`src/rtl/bullet_ctrl.sv`:
```
// bullet_ctrl: single in-flight bullet for the player tank (arm on fire edge, spawn, fly, retire).
// Optional post-retire cooldown is enabled by defining BULLET_COOLDOWN_EN.
module bullet_ctrl #(
  parameter int BULLET_SIZE    = 4,
  parameter int SPEED          = 4,
  parameter int TANK_SIZE      = 32,
  parameter int COOLDOWN_TICKS = 30
) (
  input  logic       clk_50MHz,
  input  logic       reset,
  input  logic       refresh_tick,
  input  logic       fire,
  input  logic [1:0] dir,
  input  logic [9:0] x_tank_l,
  input  logic [9:0] y_tank_t,
  input  logic       hit,
  output logic [9:0] x_bullet_l,
  output logic [9:0] x_bullet_r,
  output logic [9:0] y_bullet_t,
  output logic [9:0] y_bullet_b,
  output logic       bullet_active,
  output logic       bullet_done
);

  localparam logic [10:0] ARENA_LO   = 11'd32;
  localparam logic [10:0] ARENA_X_HI = 11'd607;
  localparam logic [10:0] ARENA_Y_HI = 11'd447;
  localparam logic [10:0] BSZ        = 11'(BULLET_SIZE);
  localparam logic [10:0] BLAST      = 11'(BULLET_SIZE - 1);
  localparam logic [10:0] TSZ        = 11'(TANK_SIZE);
  localparam logic [10:0] SPD        = 11'(SPEED);
  localparam logic [10:0] CTR        = 11'(TANK_SIZE / 2 - BULLET_SIZE / 2);

  localparam logic [1:0] DIR_UP    = 2'd0;
  localparam logic [1:0] DIR_DOWN  = 2'd1;
  localparam logic [1:0] DIR_LEFT  = 2'd2;
  localparam logic [1:0] DIR_RIGHT = 2'd3;

`ifdef BULLET_COOLDOWN_EN
  typedef enum logic [1:0] {IDLE, ARMED, FLY, COOLDOWN} state_t;
  localparam state_t RETIRE_ST = COOLDOWN;
  localparam int CNT_W = $clog2(COOLDOWN_TICKS + 2);
  logic [CNT_W-1:0] cool_cnt;
`else
  typedef enum logic [1:0] {IDLE, ARMED, FLY} state_t;
  localparam state_t RETIRE_ST = IDLE;
`endif

  state_t      state, state_nxt;
  logic        fire_q, fire_edge;
  logic [1:0]  dir_q;
  logic [10:0] cur_l, cur_t, spawn_l, spawn_t, step_l, step_t, pos_l, pos_t;
  logic        do_load, do_step, do_retire;

  // Wrapped (negative) 11-bit results land above the high bounds, so they read as outside.
  function automatic logic in_arena(input logic [10:0] l, input logic [10:0] t);
    return (l >= ARENA_LO) && (l + BLAST <= ARENA_X_HI) &&
           (t >= ARENA_LO) && (t + BLAST <= ARENA_Y_HI);
  endfunction

  // fire_q tracks the button even through reset, so a button held across reset is not a new press.
  always_ff @(posedge clk_50MHz) fire_q <= fire;
  assign fire_edge = fire & ~fire_q;

  assign cur_l = {1'b0, x_bullet_l};
  assign cur_t = {1'b0, y_bullet_t};

  always_comb begin
    spawn_l = {1'b0, x_tank_l} + CTR;
    spawn_t = {1'b0, y_tank_t} - BSZ;
    case (dir)
      DIR_DOWN:  spawn_t = {1'b0, y_tank_t} + TSZ;
      DIR_LEFT:  begin
        spawn_l = {1'b0, x_tank_l} - BSZ;
        spawn_t = {1'b0, y_tank_t} + CTR;
      end
      DIR_RIGHT: begin
        spawn_l = {1'b0, x_tank_l} + TSZ;
        spawn_t = {1'b0, y_tank_t} + CTR;
      end
      default: ;
    endcase
  end

  always_comb begin
    step_l = cur_l;
    step_t = cur_t;
    case (dir_q)
      DIR_UP:    step_t = cur_t - SPD;
      DIR_DOWN:  step_t = cur_t + SPD;
      DIR_LEFT:  step_l = cur_l - SPD;
      DIR_RIGHT: step_l = cur_l + SPD;
      default: ;
    endcase
  end

  always_comb begin
    state_nxt = state;
    do_load   = 1'b0;
    do_step   = 1'b0;
    do_retire = 1'b0;
    case (state)
      IDLE:  if (fire_edge) state_nxt = ARMED;
      ARMED: if (refresh_tick) begin
        if (in_arena(spawn_l, spawn_t)) begin
          state_nxt = FLY;
          do_load   = 1'b1;
        end else begin
          state_nxt = RETIRE_ST;
          do_retire = 1'b1;
        end
      end
      FLY: if (refresh_tick) begin
        if (hit || !in_arena(step_l, step_t)) begin
          state_nxt = RETIRE_ST;
          do_retire = 1'b1;
        end else begin
          do_step = 1'b1;
        end
      end
`ifdef BULLET_COOLDOWN_EN
      COOLDOWN: if (cool_cnt == '0 || (refresh_tick && cool_cnt == CNT_W'(1))) state_nxt = IDLE;
`endif
      default: state_nxt = IDLE;
    endcase
  end

  assign pos_l = do_load ? spawn_l : step_l;
  assign pos_t = do_load ? spawn_t : step_t;

  always_ff @(posedge clk_50MHz or posedge reset) begin
    if (reset) begin
      state         <= IDLE;
      dir_q         <= DIR_UP;
      x_bullet_l    <= '0;
      x_bullet_r    <= '0;
      y_bullet_t    <= '0;
      y_bullet_b    <= '0;
      bullet_active <= 1'b0;
      bullet_done   <= 1'b0;
    end else begin
      state         <= state_nxt;
      bullet_done   <= do_retire;
      bullet_active <= (state_nxt == FLY);
      if (do_load) dir_q <= dir;
      if (do_retire) begin
        x_bullet_l <= '0;
        x_bullet_r <= '0;
        y_bullet_t <= '0;
        y_bullet_b <= '0;
      end else if (do_load || do_step) begin
        x_bullet_l <= pos_l[9:0];
        x_bullet_r <= 10'(pos_l + BLAST);
        y_bullet_t <= pos_t[9:0];
        y_bullet_b <= 10'(pos_t + BLAST);
      end
    end
  end

`ifdef BULLET_COOLDOWN_EN
  always_ff @(posedge clk_50MHz or posedge reset) begin
    if (reset) begin
      cool_cnt <= '0;
    end else if (do_retire) begin
      cool_cnt <= CNT_W'(COOLDOWN_TICKS);
    end else if (state == COOLDOWN && refresh_tick && cool_cnt != '0) begin
      cool_cnt <= cool_cnt - CNT_W'(1);
    end
  end
`endif

endmodule

```
`config.mk`:
```
export PLATFORM = asap7
export DESIGN_NAME = bullet_ctrl
export DESIGN_NICKNAME = d
export VERILOG_FILES = /design/src/rtl/bullet_ctrl.sv
export SDC_FILE = /design/constraint.sdc
export NUM_CORES = 1
export LEC_CHECK = 0
export BUFFER_PORTS_ARGS = -buffer_cell BUFx2_ASAP7_75t_R
export CAP_MARGIN = 10
export CORE_ASPECT_RATIO = 0.7
export CORE_MARGIN = 2
export CORE_UTILIZATION = 35
export CORNER = TC
export CTS_CLUSTER_SIZE = 25
export DETAILED_ROUTE_END_ITERATION = 6
export MAX_ROUTING_LAYER = M5
export REMOVE_ABC_BUFFERS = 1
export SLEW_MARGIN = 10
export SYNTH_ARGS = -nofsm -noshare
export SYNTH_HDL_FRONTEND = slang
export SYNTH_SLANG_ARGS = --single-unit
```
`constraint.sdc`:
```
# times in ps, capacitances in fF
create_clock -name clk_50MHz -period 603 [get_ports clk_50MHz]
set_input_delay 30.15 -clock clk_50MHz [delete_from_list [all_inputs] [get_ports clk_50MHz]]
set_output_delay 30.15 -clock clk_50MHz [all_outputs]
set_load 2 [all_outputs]
```
`asap7_excerpts/config.mk`:
```
# Excerpt of asap7/config.mk
# A value set with ?= is a default, which the design's own settings replace.
export DONT_USE_CELLS          = *x1p*_ASAP7* *xp*_ASAP7*
export DONT_USE_CELLS          += SDF* ICG*
export MIN_ROUTING_LAYER       ?= M2
export MIN_CLK_ROUTING_LAYER   ?= M4
export MAX_ROUTING_LAYER       ?= M7
```
`asap7_excerpts/tech.lef`:
```
# Excerpt of asap7/lef/asap7_tech_1x_201209.lef
LAYER M2
  TYPE ROUTING ;
  DIRECTION HORIZONTAL ;
  WIDTH 0.018 ;
  PITCH 0.045 0.036 ;
END M2
LAYER M3
  TYPE ROUTING ;
  DIRECTION VERTICAL ;
  PITCH 0.036 ;
  WIDTH 0.018 ;
END M3
LAYER M4
  TYPE ROUTING ;
  DIRECTION HORIZONTAL ;
  PITCH 0.048 ;
  WIDTH 0.024 ;
END M4
LAYER M5
  TYPE ROUTING ;
  DIRECTION VERTICAL ;
  PITCH 0.048 ;
  WIDTH 0.024 ;
END M5
LAYER M6
  TYPE ROUTING ;
  DIRECTION HORIZONTAL ;
  PITCH 0.064 ;
  WIDTH 0.032 ;
END M6
LAYER M7
  TYPE ROUTING ;
  DIRECTION VERTICAL ;
  PITCH 0.064 ;
  WIDTH 0.032 ;
  TYPE ROUTING ;
  DIRECTION VERTICAL ;
END M7
# Excerpt of asap7/lef/asap7sc7p5t_28_R_1x_220121a.lef
SITE asap7sc7p5t
  CLASS CORE ;
  SIZE 0.054 BY 0.270 ;
END asap7sc7p5t
```
`asap7_excerpts/setRC.tcl`:
```
# Excerpt of asap7/setRC.tcl
# kohm/um and fF/um, for estimates until the routed wires are extracted.
set_layer_rc -layer M2 -resistance 4.62311E-02 -capacitance 1.84542E-01
set_layer_rc -layer M3 -resistance 3.63251E-02 -capacitance 1.53955E-01
set_layer_rc -layer M4 -resistance 2.03083E-02 -capacitance 1.89434E-01
set_layer_rc -layer M5 -resistance 1.93005E-02 -capacitance 1.71593E-01
set_layer_rc -layer M6 -resistance 1.18619E-02 -capacitance 1.76146E-01
set_layer_rc -layer M7 -resistance 1.25311E-02 -capacitance 1.47030E-01
set_wire_rc -signal -resistance 3.23151E-02 -capacitance 1.73323E-01
set_wire_rc -clock -resistance 5.13971E-02 -capacitance 1.44549E-01
```
`asap7_excerpts/cells.lib`:
```
/* Excerpt of the cell library that the flow read, with its values unchanged. Cells: for some kinds
   of gate, the type with the most total area after synthesis of run 1. Some cells of the worst
   setup path after layout of run 1 are included. Some of that path's arcs have their delay table,
   with only the index points near the path's slews and loads. Where several tables fit an arc's
   edges, the slowest sets its delay; tables that set no delay on this path are left out. All files
   have the units and conditions of the first. Everything else is left out. */
/* asap7/lib/NLDM/asap7sc7p5t_AO_RVT_TT_nldm_211120.lib.gz */
library (asap7sc7p5t_AO_RVT_TT_nldm_211120) {
  delay_model : table_lookup;
  capacitive_load_unit (1,ff);
  leakage_power_unit : "1pW";
  time_unit : "1ps";
  voltage_unit : "1V";
  nom_temperature : 25;
  nom_voltage : 0.7;
  operating_conditions (PVT_0P7V_25C) {
    process : 1;
    temperature : 25;
    voltage : 0.7;
  }
  lu_table_template (delay_template_7x7_x1) {
    variable_1 : input_net_transition;
    variable_2 : total_output_net_capacitance;
  }
  cell (AO21x1_ASAP7_75t_R) {
    area : 0.08748;
    leakage_power () {
      value : 121.333;
    }
    pin (Y) {
      direction : output;
      function : "(A1 * A2) + (B)";
      timing () {
        related_pin : "A2";
        timing_sense : positive_unate;
        timing_type : combinational;
        cell_fall (delay_template_7x7_x1) {
          index_1 ("10, 20");
          index_2 ("1.44, 2.88, 5.76");
          values ( \
            "23.341, 28.467, 38.1198", \
            "26.3504, 31.5679, 41.2373" \
          );
        }
      }
    }
    pin (A1) {
      direction : input;
      capacitance : 0.556025;
      rise_capacitance : 0.556025;
      fall_capacitance : 0.547479;
    }
    pin (A2) {
      direction : input;
      capacitance : 0.57002;
      rise_capacitance : 0.57002;
      fall_capacitance : 0.56961;
    }
    pin (B) {
      direction : input;
      capacitance : 0.570737;
      rise_capacitance : 0.56451;
      fall_capacitance : 0.570737;
    }
  }
}
/* asap7/lib/NLDM/asap7sc7p5t_INVBUF_RVT_TT_nldm_220122.lib.gz */
library (asap7sc7p5t_INVBUF_RVT_TT_nldm_211120) {
  lu_table_template (delay_template_7x7_x1) {
    variable_1 : input_net_transition;
    variable_2 : total_output_net_capacitance;
  }
  cell (BUFx3_ASAP7_75t_R) {
    area : 0.08748;
    pin (Y) {
      direction : output;
      function : "A";
      timing () {
        related_pin : "A";
        timing_sense : positive_unate;
        timing_type : combinational;
        cell_rise (delay_template_7x7_x1) {
          index_1 ("40, 80");
          index_2 ("1.44, 2.88");
          values ( \
            "25.6271, 28.069", \
            "32.6833, 35.2581" \
          );
        }
      }
    }
    pin (A) {
      direction : input;
      capacitance : 0.62959;
      rise_capacitance : 0.62959;
      fall_capacitance : 0.629566;
    }
  }
  cell (INVx1_ASAP7_75t_R) {
    area : 0.04374;
    pin (Y) {
      direction : output;
      function : "!A";
      timing () {
        related_pin : "A";
        timing_sense : negative_unate;
        timing_type : combinational;
        cell_fall (delay_template_7x7_x1) {
          index_1 ("40, 80");
          index_2 ("2.88, 5.76");
          values ( \
            "24.5832, 35.049", \
            "33.1966, 47.1425" \
          );
        }
      }
    }
    pin (A) {
      direction : input;
      capacitance : 0.619928;
      rise_capacitance : 0.619928;
      fall_capacitance : 0.619647;
    }
  }
}
/* asap7/lib/NLDM/asap7sc7p5t_SEQ_RVT_TT_nldm_220123.lib */
library (asap7sc7p5t_SEQ_RVT_TT_nldm_220123) {
  lu_table_template (delay_template_7x7) {
    variable_1 : input_net_transition;
    variable_2 : total_output_net_capacitance;
  }
  cell (DFFASRHQNx1_ASAP7_75t_R) {
    area : 0.37908;
    leakage_power () {
      value : 288.555;
    }
    pin (QN) {
      direction : output;
      function : "IQN";
      timing () {
        related_pin : "CLK";
        timing_sense : non_unate;
        timing_type : rising_edge;
        cell_rise (delay_template_7x7) {
          index_1 ("10, 20, 40, 80");
          index_2 ("0.72, 1.44, 2.88, 5.76");
          values ( \
            "53.0107, 58.1956, 66.7304, 80.8384", \
            "56.3661, 61.5683, 70.0939, 84.197", \
            "61.9452, 67.1315, 75.668, 89.7751", \
            "69.8395, 75.034, 83.5705, 97.6775" \
          );
        }
      }
    }
    pin (CLK) {
      direction : input;
      capacitance : 0.462899;
      rise_capacitance : 0.462899;
      fall_capacitance : 0.461096;
    }
    pin (D) {
      direction : input;
      capacitance : 0.561679;
      rise_capacitance : 0.561679;
      fall_capacitance : 0.558755;
    }
    pin (RESETN) {
      direction : input;
      capacitance : 0.73979;
      rise_capacitance : 0.73979;
      fall_capacitance : 0.737324;
    }
    pin (SETN) {
      direction : input;
      capacitance : 1.07945;
      rise_capacitance : 1.07724;
      fall_capacitance : 1.07945;
    }
    ff (IQN,IQNN) {
      clear : "!SETN";
      clocked_on : "CLK";
      next_state : "!D";
      preset : "!RESETN";
    }
  }
}
/* asap7/lib/NLDM/asap7sc7p5t_SIMPLE_RVT_TT_nldm_211120.lib.gz */
library (asap7sc7p5t_SIMPLE_RVT_TT_nldm_211120) {
  lu_table_template (delay_template_7x7_x1) {
    variable_1 : input_net_transition;
    variable_2 : total_output_net_capacitance;
  }
  cell (AND3x1_ASAP7_75t_R) {
    area : 0.08748;
    leakage_power () {
      value : 100.76;
    }
    pin (Y) {
      direction : output;
      function : "(A * B * C)";
    }
    pin (A) {
      direction : input;
      capacitance : 0.589755;
      rise_capacitance : 0.589102;
      fall_capacitance : 0.589755;
    }
    pin (B) {
      direction : input;
      capacitance : 0.553015;
      rise_capacitance : 0.553015;
      fall_capacitance : 0.541101;
    }
    pin (C) {
      direction : input;
      capacitance : 0.55229;
      rise_capacitance : 0.55229;
      fall_capacitance : 0.539277;
    }
  }
  cell (NAND2x1_ASAP7_75t_R) {
    area : 0.08748;
    pin (Y) {
      direction : output;
      function : "(!A) + (!B)";
      timing () {
        related_pin : "B";
        timing_sense : negative_unate;
        timing_type : combinational;
        cell_fall (delay_template_7x7_x1) {
          index_1 ("10, 20");
          index_2 ("0.72, 1.44");
          values ( \
            "8.14373, 10.2745", \
            "10.2158, 13.1088" \
          );
        }
      }
    }
    pin (A) {
      direction : input;
      capacitance : 0.990183;
      rise_capacitance : 0.990183;
      fall_capacitance : 0.953971;
    }
    pin (B) {
      direction : input;
      capacitance : 0.990331;
      rise_capacitance : 0.988843;
      fall_capacitance : 0.990331;
    }
  }
  cell (OR5x1_ASAP7_75t_R) {
    area : 0.11664;
    pin (Y) {
      direction : output;
      function : "(A) + (B) + (C) + (D) + (E)";
      timing () {
        related_pin : "E";
        timing_sense : positive_unate;
        timing_type : combinational;
        cell_fall (delay_template_7x7_x1) {
          index_1 ("10, 20, 40");
          index_2 ("0.72, 1.44");
          values ( \
            "46.5301, 51.051", \
            "48.4148, 52.9409", \
            "51.6454, 56.1852" \
          );
        }
      }
    }
    pin (A) {
      direction : input;
      capacitance : 0.516661;
      rise_capacitance : 0.516661;
      fall_capacitance : 0.515297;
    }
    pin (B) {
      direction : input;
      capacitance : 0.469667;
      rise_capacitance : 0.458156;
      fall_capacitance : 0.469667;
    }
    pin (C) {
      direction : input;
      capacitance : 0.468006;
      rise_capacitance : 0.456165;
      fall_capacitance : 0.468006;
    }
    pin (D) {
      direction : input;
      capacitance : 0.468636;
      rise_capacitance : 0.457041;
      fall_capacitance : 0.468636;
    }
    pin (E) {
      direction : input;
      capacitance : 0.505944;
      rise_capacitance : 0.493509;
      fall_capacitance : 0.505944;
    }
  }
  cell (XNOR2x2_ASAP7_75t_R) {
    area : 0.16038;
    leakage_power () {
      value : 236.537;
    }
    pin (Y) {
      direction : output;
      function : "(A * B) + (!A * !B)";
      timing () {
        related_pin : "B";
        timing_sense : positive_unate;
        timing_type : combinational;
        when : "A";
        cell_fall (delay_template_7x7_x1) {
          index_1 ("10, 20");
          index_2 ("2.88, 5.76");
          values ( \
            "31.0147, 36.94", \
            "33.4497, 39.3716" \
          );
        }
      }
    }
    pin (A) {
      direction : input;
      capacitance : 0.972655;
      rise_capacitance : 0.968393;
      fall_capacitance : 0.972655;
    }
    pin (B) {
      direction : input;
      capacitance : 0.940348;
      rise_capacitance : 0.940348;
      fall_capacitance : 0.83577;
    }
  }
}
```
# Word level (Yosys, flattened, before mapping)
# Index checks and enable logic that the tools add are counted.
# word_totals
out_inout_bits	42
reg_bits	47
wordCells	88
inputBits	27
# classes
reduce_logical	13
n_eq_ne	9
magnitude_cmp	8
addsub	16
bitwise	2
mux	31
# op_table
operator	n
$mux W10	10
$pmux W11 S2	4
$add A11 B2 Y11 const B	4
$ge A11 B6 Y1 const B	4
$sub A10 B3 Y11 const B	4
$add A10 B3 Y11 const B	2
$add A10 B4 Y11 const B	2
$add A10 B6 Y11 const B	2
$le A11 B10 Y1 const B	2
$le A11 B9 Y1 const B	2
$add A10 B2 Y10 const B	2
$eq A2 B2 Y1 const B	6
$mux W1	10
$mux W2	5
$eq A2 B1 Y1 const B	3
$logic_and A1 B1 Y1	6
$pmux W2 S3	1
$logic_not A2 Y1	2
$logic_or A1 B1 Y1	2
$pmux W1 S2	1
$reduce_bool A2 Y1	1
$reduce_or A2 Y1	1
$and A1 B1 Y1	1
$logic_not A1 Y1	1
$not A1 Y1	1

# Depth between registers and ports, before layout
# Gate-level depths: netlist of run 1.
# depth
depth_word	15
depth_mapped	19
ltp_nobuf	17

# Worst setup path before layout of run 1
# Ideal clock, no wire load.
# synth_timing
path_type	flip-flop to flip-flop
start	reg dir_q[0]
end	reg y_bullet_b[3]
required_time_ps	594.5
setup_ps	8.5
path_buffers	2
path_slack_ps	-14.6
path_stages_with_launch	19
arrival_ps	609.1
synth_period_minus_slack_ps	617.6
cell_sequence	DFFASRHQNx1 -> BUFx2 -> OR2x2 -> INVx1 -> FAx1 -> INVx1 -> FAx1 -> INVx1 -> OR4x1 -> NAND2x1 -> XNOR2x2 -> OR2x2 -> OR4x1 -> AO33x2 -> AO32x1 -> OR2x2 -> BUFx3 -> AO21x1 -> OA21x2
# synth_between
elab_chain_len	14
elab_cells_between_ends	29
classes_between	add/sub (3); order compare (4); eq/ne (3); mux (11); reduce/logical (8)
# synth_lines
element	line_no	text
start: declaration	51	logic [1:0] dir_q;
start signal: assignment	145	if (do_load) dir_q <= dir;
$eq A2 B2 Y1	88	case (dir_q)
$pmux W11 S2	88	
$add A11 B2 Y11	57	return (l >= ARENA_LO) && (l + BLAST <= ARENA_X_HI) &&
$le A11 B10 Y1	57	
$logic_and A1 B1 Y1 (2 in a row)	57	
$logic_and A1 B1 Y1	58	(t >= ARENA_LO) && (t + BLAST <= ARENA_Y_HI);
$logic_not A1 Y1	114	if (hit || !in_arena(step_l, step_t)) begin
$logic_or A1 B1 Y1	114	
$mux W1	114	
$mux W1	113	FLY: if (refresh_tick) begin
$mux W1	102	case (state)
$logic_or A1 B1 Y1	151	end else if (do_load || do_step) begin
$reduce_bool A2 Y1 (no source line)	--	
end signal: assignment	155	y_bullet_b <= 10'(pos_t + BLAST);
end: declaration	20	output logic [9:0] y_bullet_b,
# Several ways; a longest one is shown, not always the timed one. The select of a mux whose other input is x is not followed.
# A chain may end at the register's enable or synchronous reset.

# Final worst setup path of run 1
# layout_timing
start	reg dir_q[0]
end	reg y_bullet_t[3]
# layout_between
elab_chain_len	14
elab_cells_between_ends	28
classes_between	add/sub (2); order compare (4); eq/ne (3); mux (11); reduce/logical (8)
# layout_lines
element	line_no	text
$eq A2 B2 Y1	88	
$pmux W11 S2	88	
$add A11 B2 Y11	57	
$le A11 B10 Y1	57	
$logic_and A1 B1 Y1 (2 in a row)	57	
$logic_and A1 B1 Y1	58	
$logic_not A1 Y1	114	
$logic_or A1 B1 Y1	114	
$mux W1	114	
$mux W1	113	
$mux W1	102	
$logic_or A1 B1 Y1	151	
$reduce_bool A2 Y1 (no source line)	--	
end signal: assignment	154	y_bullet_t <= pos_t[9:0];
end: declaration	19	output logic [9:0] y_bullet_t,
# Several ways; a longest one is shown, not always the timed one. The select of a mux whose other input is x is not followed.

# Use of the excerpt's cells after synthesis of run 1
# synth_cells_by_type
cell	n	total_area_um2
DFFASRHQNx1	45	17.059
AO21x1	48	4.199
AND3x1	39	3.412
XNOR2x2	21	3.368
INVx1	72	3.149
NAND2x1	31	2.712
OR5x1	12	1.400
BUFx3	10	0.875
other types (42)	306	37.325
all cells	584	73.498

# Worst setup path after layout of run 1, arc by arc
# Extracted parasitics: loads include the wires, and delays are computed at the effective capacitance, not at the whole load.
# layout_launch
path_type	flip-flop to flip-flop
launch_clock_arrival_ps	58.5
# layout_path_arcs
cell	pins	edge_in_out	input_wire_delay_ps	in_slew_ps	fanout	load_fF	cell_delay_ps	out_arrival_ps
DFFASRHQNx1	CLK->QN	rise->rise	0.0	26.8	4	2.68	70.7	129.2
OR2x2	B->Y	rise->rise	0.2	37.9	2	2.06	29.3	158.7
INVx2	A->Y	rise->fall	0.2	14.3	2	2.22	9.8	168.7
FAx1	CI->CON	fall->rise	0.1	11.1	2	1.42	26.0	194.9
INVx1	A->Y	rise->fall	0.1	48.5	4	3.62	29.2	224.2
FAx1	CI->CON	fall->rise	0.2	35.5	4	2.85	45.3	269.6
BUFx3	A->Y	rise->rise	0.1	71.9	1	1.32	31.0	300.7
NAND2x1	B->Y	rise->fall	0.2	10.7	1	0.58	7.9	308.8
OR5x1	E->Y	fall->fall	0.0	12.2	1	0.65	46.5	355.3
AO21x1	A2->Y	fall->fall	0.0	15.7	2	1.86	26.5	381.8
XNOR2x2	B->Y	fall->fall	0.2	17.7	3	3.07	33.1	415.1
OR4x1	B->Y	fall->fall	0.3	18.0	1	0.66	36.7	452.1
AO33x2	B3->Y	fall->fall	0.0	13.3	2	2.04	45.0	497.2
AO32x1	A2->Y	fall->fall	0.4	17.9	3	1.90	36.5	534.1
OR2x2	A->Y	fall->fall	0.1	20.0	3	3.46	31.6	565.8
BUFx6f	A->Y	fall->fall	0.2	18.5	17	15.31	26.4	592.4
AO21x1	A1->Y	fall->fall	5.6	29.8	1	0.69	27.0	625.0
OA21x2	B->Y	fall->fall	0.1	13.1	1	0.65	18.2	643.3
# layout_capture
arrival_ps	643.3
required_time_ps	658.7
path_slack_ps	15.3

==> results of run 1 <==
worst max-delay path: cells and delay by family, from the launching register on:
family                     cells  cell delay (ps)
AOI/OAI and AO/OA              5              153
xor gates and xnor gates       1               33
adders and majority gates      2               71
buffers and inverters          4               96
DFF                            1               71
and+or+nand+nor                5              152
timing repair:
action / 4_1_cts / 5_1_grt
gates resized for setup: 0 / 4
setup endpoints to repair: 1 / 25
setup buffers: 2 / 8
pin swaps: 1 / 11
endpoints found under the hold margin: 1 / 0
hold buffers: 2 / 0
sequential cells by signal, summed over array words and instances, names as in the netlist:
register	count
y_bullet_t	10
x_bullet_r	10
bullet_done	1
y_bullet_b	10
state	1
dir_q	2
fire_q	1
x_bullet_l	10
bullet_active	1
cells in the mapped netlist, drive strengths merged:
| cell type | number | area (um^2) |
|---|---|---|
| INV | 73 | 3.21 |
| AO21 | 49 | 4.30 |
| DFFASRHQN | 45 | 17.1 |
| AND3 | 41 | 3.72 |
| BUF | 41 | 3.65 |
| AND2 | 31 | 2.71 |
| NAND2 | 31 | 2.71 |
| OA21 | 26 | 2.65 |
| XNOR2 | 22 | 3.54 |
| AND4 | 21 | 2.14 |
| XOR2 | 21 | 3.38 |
| OR4 | 19 | 1.94 |
| NOR2 | 18 | 1.57 |
| OR3 | 15 | 1.31 |
| OR5 | 12 | 1.40 |
| AO22 | 11 | 1.53 |
| OA31 | 11 | 2.41 |
| NAND3 | 10 | 1.60 |
| OAI21 | 10 | 1.17 |
| OA211 | 9 | 1.05 |
| OR2 | 9 | 0.787 |
| AOI21 | 7 | 0.816 |
| AND5 | 6 | 0.875 |
| AO32 | 6 | 0.700 |
| AO221 | 5 | 0.729 |
| AO31 | 5 | 1.17 |
| AOI211 | 5 | 0.875 |
| NOR3 | 5 | 0.802 |
| OAI22 | 5 | 0.729 |
| FA | 4 | 0.816 |
| AO211 | 2 | 0.467 |
| AOI221 | 2 | 0.408 |
| OA221 | 2 | 0.467 |
| AO33 | 1 | 0.146 |
| AOI22 | 1 | 0.146 |
| DFFHQN | 1 | 0.292 |
| OA222 | 1 | 0.175 |
| TIEHI | 1 | 0.0437 |
report_power, final:
| group | internal [mW] | total [mW] | switching [mW] |
|---|---|---|---|
| Sequential | 0.130 | 0.163 | 0.0335 |
| Combinational | 0.308 | 0.604 | 0.296 |
| Clock | 0.0192 | 0.0504 | 0.0312 |
| Total | 0.457 | 0.818 | 0.361 |
through the flow:
step	area (um^2)	hold slack [ps]
floorplan	71.8	19.5
global placement	80.8	39.4
detailed placement	80.8	39.6
CTS	81.8	5.27
global route	82.6	3.89
finish	82.6	6.44
path summary, 6_finish.rpt:
| check | from | endpoint | slack (ps) |
|---|---|---|---|
| max in group asynchronous | reset | y_bullet_b[8]$_DFFE_PP0P_ | 543 |
| max | dir_q[0]$_DFFE_PP0P_ | y_bullet_t[3]$_DFFE_PP0P_ | 15 |
| min reg2reg | x_bullet_r[9]$_DFFE_PP0P_ | x_bullet_r[9]$_DFFE_PP0P_ | 56 |
| max reg2reg | dir_q[0]$_DFFE_PP0P_ | y_bullet_t[3]$_DFFE_PP0P_ | 15 |
| min | refresh_tick | state[0]$_DFF_PP0_ | 6 |
| min in group asynchronous | reset | y_bullet_b[9]$_DFFE_PP0P_ | 13 |
metal layers:
metal,vias to the layer above,track usage [%],share of wire [%]
M1,2239,-,-
M2,3363,15.4,42
M3,351,11.7,46
M4,46,2.22,9.4
M5,0,1.28,2.9
M6,0,-,0
M7,-,-,0
final cells by class:
type / count / area, um^2 / area share [%]
tie cells: 45 / 1.97 / 2.38
inverters: 73 / 3.25 / 3.94
multi-input cells: 423 / 49.3 / 59.6
flip-flops and latches: 46 / 17.4 / 21.0
well taps: 88 / 2.57 / 3.11
clock inverters: 1 / 0.0875 / 0.106
repair buffers: 96 / 7.49 / 9.07
clock buffers: 7 / 0.656 / 0.794
cell families after synthesis:
kind of cell | share of synthesized area, %
other | 0.0595
DFF | 23.6
buffers and inverters | 9.32
adders and majority gates | 1.11
AOI/OAI and AO/OA | 27.1
and+or+nand+nor | 29.4
xor gates and xnor gates | 9.42
==> flow_summary.yaml, run 1 <==
power:
  post-layout-total-power_uw: 818
  power_density_nw_per_um2: 9900
  p_leak_nw: 59.1
  irDropWorstVdd_mv: 2.48
routing:
  drt_pass1_iterations: 3
  via_per_inst: 7.70
  vias: 5999
  avgRoutedWirePerCell_um: 2.37
  route.m3.wl_um: 842
  wl_m2_um: 778
  ant_nets: 0
  wl_um: 1850
  m4_length_um: 173
  drc: 0
  drtIter0Drc: 209
timing:
  timing.final.ws_setup_ps: 15.3
  slew_violations: 0
  tns_ps: 0
  finClkSkew_ps: 4.01
  rsz0062_at_grt: "yes"
  finalCriticalPeriod_ps: 588
  relSlewSlack_pct: 24.7
  hold_violations: 0
  period_share_pct: 97.5
  max_freq_mhz: 1700
  worstMarginPinSlew_ps: 241
  setup_violations: 0
grt:
  grt_max_degree: 46
  grt.total_usage_pct: 8.19
  grt_pass1_vias: 5419
  overflow: 0
  grt_pass1_wl_um: 2860
hold_path:
  holdCritPathClass: "in2reg"
  holdPathStages: 3
clock_network:
  cts.sinks: 46
  cts_tree: "built"
  htree_levels: 2
  cts_inserted_buffers: 5
  cts-root-buf: "BUFx4"
  clk_pin_slew_ps: 28
  clk_latency_ps: 60
  cts.path.max_buffers: 2
worst_setup_path:
  crit_required_ps: 659
  critical_path.max_stage_delay_ps: 71
  critical_path.slowest_cell: "DFFASRHQNx1"
  critPathCaptureType: "register"
  cp-start-kind: "register"
  cp_max_fo: 17
  crit_type: "reg2reg"
  worstPathArrival_ps: 643
  crit_chain: "OR2x2, INVx2, FAx1, INVx1, FAx1, BUFx3, NAND2x1, OR5x1, AO21x1, XNOR2x2, OR4x1, AO33x2, AO32x1, OR2x2, BUFx6f, AO21x1, OA21x2"
  rr_worst_depth: 17
die:
  io_pins: 69
  die-width_um: 21.3
  die-area_um2: 344
  initial_core_util_pct: 35.9
  placeableCoreArea_um2: 205
  die_y_um: 16.1
  rows: 44
synthesis:
  synth.distinct_cells: 50
  yosysWarnings: 1
  netlist_instances: 584
  ys_seq_area_share_pct: 23.6
  syn-cell-area_um2: 73.5
  avgSynthCellArea_um2: 0.126
  ys_seq_elements: 46
final_layout:
  final_cell_mix: "BUFx2, INVx1, AO21x1"
  nFillCells: 1047
  final_common_cell: "BUFx2"
  drive_gt1_share_pct: 37.0
  area_growth_pct: 12.4
  num_antenna_cells: 0
  final_cells: 779
  final_util_pct: 40.4
  nets: 721
placement:
  dp_hpwl_um: 1440
  place_congestion: 0.667
  post-place-ws_ps: 3.05
  port_buffers: 68
  placed_cells: 759
run:
  cap_violations: 0
outcome:
  outcome: "completed"
Power figures use the tool's default switching activity.
==> run 2: changes to the inputs <==
--- a/config.mk
+++ b/config.mk
@@ -5,12 +5,14 @@
 export SDC_FILE = /design/constraint.sdc
 export NUM_CORES = 1
 export LEC_CHECK = 0
+export ABC_AREA = 1
 export BUFFER_PORTS_ARGS = -buffer_cell BUFx2_ASAP7_75t_R
 export CAP_MARGIN = 10
 export CORE_ASPECT_RATIO = 0.7
 export CORE_MARGIN = 2
 export CORE_UTILIZATION = 35
 export CORNER = TC
+export CTS_BUF_LIST = BUFx8_ASAP7_75t_R
 export CTS_CLUSTER_SIZE = 25
 export DETAILED_ROUTE_END_ITERATION = 6
 export MAX_ROUTING_LAYER = M5
==> run 2 against run 1 <==
Hold slack better by 9.1 ps. Total power rose by 18%. Core utilization up 0.76 points. Critical path type unchanged. Critical endpoint is now y_bullet_b[8]$_DFFE_PP0P_.
==> flow_summary.yaml, run 2 <==
synthesis:
  yosysMostFrequentCell: "INVx1"
  ys_seq_area_share_pct: 22.0
  synth_top_cell_area_share_pct: 21.6
  yosys-top-cells-area: "DFFASRHQNx1, NAND2x1, OAI21x1"
  synth_flop_cell: "DFFASRHQNx1"
  synth.distinct_cells: 35
  netlist_instances: 680
  syn-cell-area_um2: 78.9
  synthArstFlopShare_pct: 97.8
  yosysTopAreaCell: "DFFASRHQNx1"
  avgSynthCellArea_um2: 0.116
  ys_seq_elements: 46
  yosysWarnings: 1
  yosys-top-cells-count: "INVx1, NAND2x1, NOR2x1, OAI21x1, DFFASRHQNx1"
routing:
  drt_pass1_iterations: 2
  avgRoutedWirePerCell_um: 2.03
  ant_nets: 0
  drc: 0
  drtIter0Drc: 105
  via_per_inst: 6.59
  wl_um: 1800
  vias: 5828
timing:
  setup_violations: 0
  worstMarginPinSlew_ps: 216
  rsz0062_at_grt: "no"
  period_share_pct: 95.6
  hold_violations: 0
  slew_violations: 0
  finClkSkew_ps: 3.65
  finalCriticalPeriod_ps: 577
  timing.final.ws_setup_ps: 26.5
  tns_ps: 0
  relSlewSlack_pct: 32.5
  max_freq_mhz: 1730
worst_setup_path:
  crit_path_start: "dir_q[0]$_DFFE_PP0P_"
  crit_path_end: "y_bullet_b[8]$_DFFE_PP0P_"
  cp_max_fo: 6
  rrSetupSlack_ps: 26
  rr_worst_depth: 22
  crit_required_ps: 636
  worstPathArrival_ps: 610
  rr_endpoint: "y_bullet_b[8]$_DFFE_PP0P_"
  crit_type: "reg2reg"
  reg2reg_from: "dir_q[0]$_DFFE_PP0P_"
  cp-start-kind: "register"
  critPathCaptureType: "register"
final_layout:
  final_common_cell: "INVx1"
  nets: 825
  final_cells: 885
  drive_gt1_share_pct: 25.2
  final_cell_mix: "INVx1, NAND2x1, NOR2x1"
  final_cell_area_um2: 89.3
  num_antenna_cells: 0
  area_growth_pct: 13.2
grt:
  grt.total_usage_pct: 7.66
  grt_max_degree: 46
  grt_pass1_vias: 5225
  overflow: 0
  grt_pass1_wl_um: 2780
power:
  irDropWorstVdd_mv: 2.84
  p_leak_nw: 60.2
  power_density_nw_per_um2: 10800
clock_network:
  clk_latency_ps: 51
  cts_inserted_buffers: 5
  cts-root-buf: "BUFx8"
  cts_tree: "built"
  clk_pin_slew_ps: 20
  htree_levels: 2
  cts.sinks: 46
  cts.path.max_buffers: 2
placement:
  post-place-ws_ps: 14.7
  port_buffers: 68
  place_congestion: 0.631
  placed_cells: 869
  dp_hpwl_um: 1470
  placement.cell_area_um2: 87.3
die:
  die_y_um: 16.6
  rows: 45
  io_pins: 69
  placeableCoreArea_um2: 217
  initial_core_util_pct: 36.3
  die-width_um: 21.9
  die-area_um2: 364
run:
  cap_violations: 0
outcome:
  outcome: "completed"
hold_path:
  holdCritPathClass: "in2reg"
run 2: cells by family (layout without fill, tap and decap cells):
kind of cell             count (synthesis)  after routing  synth area share, %
AND/OR/NAND/NOR                        274            274                 35.5
AO/OA/AOI/OAI                          171            171                 24.1
buffers and inverters                  147            218                 9.75
flip-flops                              46             46                 22.0
XOR/XNOR                                37             37                 7.59
adder cells (fa/ha/maj)                  4              4                 1.03
other                                    1             45               0.0554
run 2: layout make-up:
type	instances	area, um^2
fill	1154	128
multi-input combinational	486	53.9
sequential	46	17.4
timing repair buffer	87	6.71
inverter	123	5.58
tap	90	2.62
tie	45	1.97
clock buffer	6	1.05
clock inverter	2	0.146
run 2: critical path: stages (launching register included):
cell         delay (ps)
DFFASRHQNx1          66
INVx2                15
NAND2x1              24
INVx2                16
FAx1                 33
INVx1                24
FAx1                 53
NAND2x1              18
OA21x2               29
NOR2x1               12
OA211x2              36
NAND2x1              17
XOR2x2               30
NAND2x1              12
OAI21x1              12
AOI21x1              20
OAI21x1              18
NOR2x2               19
OAI21x1              24
BUFx6f               33
NOR2x1               16
OAI21x1              14
NAND2x1              14
run 2: layer usage:
layer	part of all wire [%]	vias up	global-route usage (%)	routed length, um
M7	0	-	-	0
M6	0	0	-	0
M1	-	2320	-	-
M5	2.6	0	1.09	46
M4	10	46	2.24	180
M3	42	290	10.1	755
M2	45	3172	15.4	812
run 2: power by group:
group | internal (mW) | switching (mW)
Sequential | 0.132 | 0.0293
Clock | 0.0351 | 0.0336
Combinational | 0.317 | 0.420
Total | 0.484 | 0.483
run 2: stage by stage:
step / hold WS [ps] / total power [mW] / util (%)
4_1_cts: 15.9 / 0.965 / 40.8
3_5_place_dp: 38.2 / 0.894 / 40.2
2_1_floorplan: 19.5 / 0.773 / -
3_3_place_gp: 38.4 / 0.895 / 40.2
5_1_grt: 14.4 / 1.02 / 41.1
6_report: 15.6 / 0.967 / 41.1
run 2: timing repair:
action / in CTS / in global routing
setup buffers: 0 / 5
resized for setup: 0 / 9
hold buffers: 2 / 0
setup endpoints to repair: 0 / 28
hold endpoints to repair: 1 / 0
run 2: how the worst min path moves through the flow:
stage | from | to | slack, ps | cells after the start
floorplan | fire | fire_q$_DFF_P_ | 20 | 0
global placement | fire | fire_q$_DFF_P_ | 38 | 1
detailed placement | fire | fire_q$_DFF_P_ | 38 | 1
CTS | fire | fire_q$_DFF_P_ | 16 | 3
global route | fire | fire_q$_DFF_P_ | 14 | 3
finish | fire | fire_q$_DFF_P_ | 16 | 3
==> run 3: changes to the inputs <==
--- a/config.mk
+++ b/config.mk
@@ -12,7 +12,7 @@
 export CORE_MARGIN = 2
 export CORE_UTILIZATION = 35
 export CORNER = TC
-export CTS_BUF_LIST = BUFx8_ASAP7_75t_R
+export CTS_BUF_LIST = BUFx16f_ASAP7_75t_R
 export CTS_CLUSTER_SIZE = 25
 export DETAILED_ROUTE_END_ITERATION = 6
 export MAX_ROUTING_LAYER = M5
==> run 3 against run 2 <==
Die area did not move. Hold slack worse by 6.9 ps. Worst setup slack improved by 0.80 ps. Clock power up 42%. Total power grew 3.0%. Cell area up 0.60%. Combinational power is essentially flat. Register-to-register slack hardly changed. Non-clock buffer count fell by 1. Critical path depth unchanged. Via count shrank 0.14%. Global-route usage hardly changed.
==> flow_summary.yaml, run 3 (synthesized netlist as in run 2, its figures left out) <==
outcome:
  outcome: "completed"
clock_network:
  cts.sinks: 46
  clk_pin_slew_ps: 14
  cts_tree: "built"
  htree_levels: 2
  cts.path.max_buffers: 2
  cts_inserted_buffers: 5
  cts-root-buf: "BUFx16f"
  clk_latency_ps: 43
worst_setup_path:
  crit_chain: "INVx2, NAND2x1, INVx2, FAx1, INVx1, FAx1, NAND2x1, OA21x2, NOR2x1, OA211x2, NAND2x1, XOR2x2, NAND2x1, OAI21x1, AOI21x1, OAI21x1, NOR2x2, OAI21x1, BUFx6f, NOR2x1, OAI21x1, NAND2x1"
  cp-start-kind: "register"
  critPathCaptureType: "register"
  cp_max_fo: 6
  path_buf_inv: 4
  critical-path-top-delay-family: "compound AO/OA/AOI/OAI gates"
  critical_path.max_stage_delay_ps: 64
  crit_top_cell: "NAND2x1"
  worstPathArrival_ps: 599
  crit_required_ps: 627
  critical_path.slowest_cell: "DFFASRHQNx1"
  crit_type: "reg2reg"
power:
  clkPwrFrac_pct: 9.8
  power_density_nw_per_um2: 11100
  p_seq_share_pct: 16.3
  netSwitchingPower_uw: 488
  power.internal_uw: 508
  irDropWorstVdd_mv: 3.17
  switching_share_pct: 49.0
  combPwrFrac_pct: 73.9
  p_leak_nw: 61.3
timing:
  setup_violations: 0
  relSlewSlack_pct: 32.7
  period_share_pct: 95.5
  hold-worst-slack_ps: 8.71
  tns_ps: 0
  worstMarginPinSlew_ps: 215
  finalCriticalPeriod_ps: 576
  slew_violations: 0
  max_freq_mhz: 1740
  hold_violations: 0
  finClkSkew_ps: 4.03
  rsz0062_at_grt: "no"
placement:
  dp_hpwl_um: 1470
  port_buffers: 68
  place_congestion: 0.631
die:
  initial_core_util_pct: 36.3
  die-area_um2: 364
  placeableCoreArea_um2: 217
  rows: 45
  io_pins: 69
  die-width_um: 21.9
  die_y_um: 16.6
grt:
  grt_max_degree: 46
  grt_pass1_wl_um: 2780
  grt_pass1_vias: 5219
  busiest_layer: "M2"
  grtUsagem2_pct: 15.5
  use_m3_pct: 10.1
  overflow: 0
  grtUsagem4_pct: 2.24
  grt.total_usage_pct: 7.65
routing:
  ant_nets: 0
  drc: 0
  via_per_inst: 6.58
  drtIter0Drc: 119
  wl_um: 1790
  drt_pass1_iterations: 2
  vias: 5820
  avgRoutedWirePerCell_um: 2.02
final_layout:
  nets: 824
  nFillCells: 1156
  num_antenna_cells: 0
  final_common_cell: "INVx1"
  final_cell_mix: "INVx1, NAND2x1, NOR2x1"
  drive_gt1_share_pct: 25.1
  area_growth_pct: 13.9
run:
  cap_violations: 0
hold_path:
  holdCritPathClass: "in2reg"
-- run 3: power groups by stage --
stage | logic, mW | registers, mW | clock network, mW
4_1_cts | 0.733 | 0.162 | 0.0984
6_report | 0.736 | 0.162 | 0.0976
3_3_place_gp | 0.731 | 0.164 | 0
2_1_floorplan | 0.606 | 0.167 | 0
5_1_grt | 0.778 | 0.165 | 0.102
3_5_place_dp | 0.730 | 0.164 | 0
-- run 3: routing by layer --
metal	wire length [um]	up-vias	part of all wire, %
M1	-	2319	-
M2	817	3171	46
M3	752	289	42
M4	175	41	9.8
M5	45	0	2.5
M6	0	0	0
M7	0	-	0
-- run 3: final timing paths --
kind | start | end | slack, ps | cells past startpoint
hold / removal | fire | fire_q$_DFF_P_ | 9 | 2
min in group asynchronous | reset | y_bullet_t[3]$_DFFE_PP0P_ | 31 | 2
hold reg to reg | y_bullet_b[2]$_DFFE_PP0P_ | y_bullet_b[2]$_DFFE_PP0P_ | 63 | 1
max in group asynchronous | reset | x_bullet_r[2]$_DFFE_PP0P_ | 522 | 2
setup reg to reg | dir_q[0]$_DFFE_PP0P_ | y_bullet_b[8]$_DFFE_PP0P_ | 27 | 22
setup / recovery | dir_q[0]$_DFFE_PP0P_ | y_bullet_b[8]$_DFFE_PP0P_ | 27 | 22
-- run 3: through the flow --
| step | setup slack (ps) | std cells | cell area (um^2) | power, mW | util, % |
|---|---|---|---|---|---|
| 3_3_place_gp | 23.6 | 869 | 87.3 | 0.895 | 40.2 |
| 5_1_grt | 2.05 | 884 | 89.9 | 1.04 | 41.4 |
| 3_5_place_dp | 14.7 | 869 | 87.3 | 0.894 | 40.2 |
| 4_1_cts | 13.1 | 878 | 89.2 | 0.994 | 41.1 |
| 6_report | 27.3 | 884 | 89.9 | 0.996 | 41.4 |
| 2_1_floorplan | -174 | 700 | 78.7 | 0.773 | - |
-- run 3: final cells by class --
class,instances,area (um^2),share of cell area (%)
multi-input combinational,486,53.9,60.0
clock inverter,3,0.204,0.227
inverter,123,5.58,6.21
tie,45,1.97,2.19
clock buffer,5,1.60,1.78
tap,90,2.62,2.92
timing repair buffer,86,6.63,7.38
sequential,46,17.4,19.3
-- run 3: timing repair --
| action | CTS | global route |
|---|---|---|
| endpoints found under the hold margin | 1 | 0 |
| setup endpoints to repair | 0 | 23 |
| setup buffers | 0 | 5 |
| resized for setup | 0 | 9 |
| hold buffers | 1 | 0 |
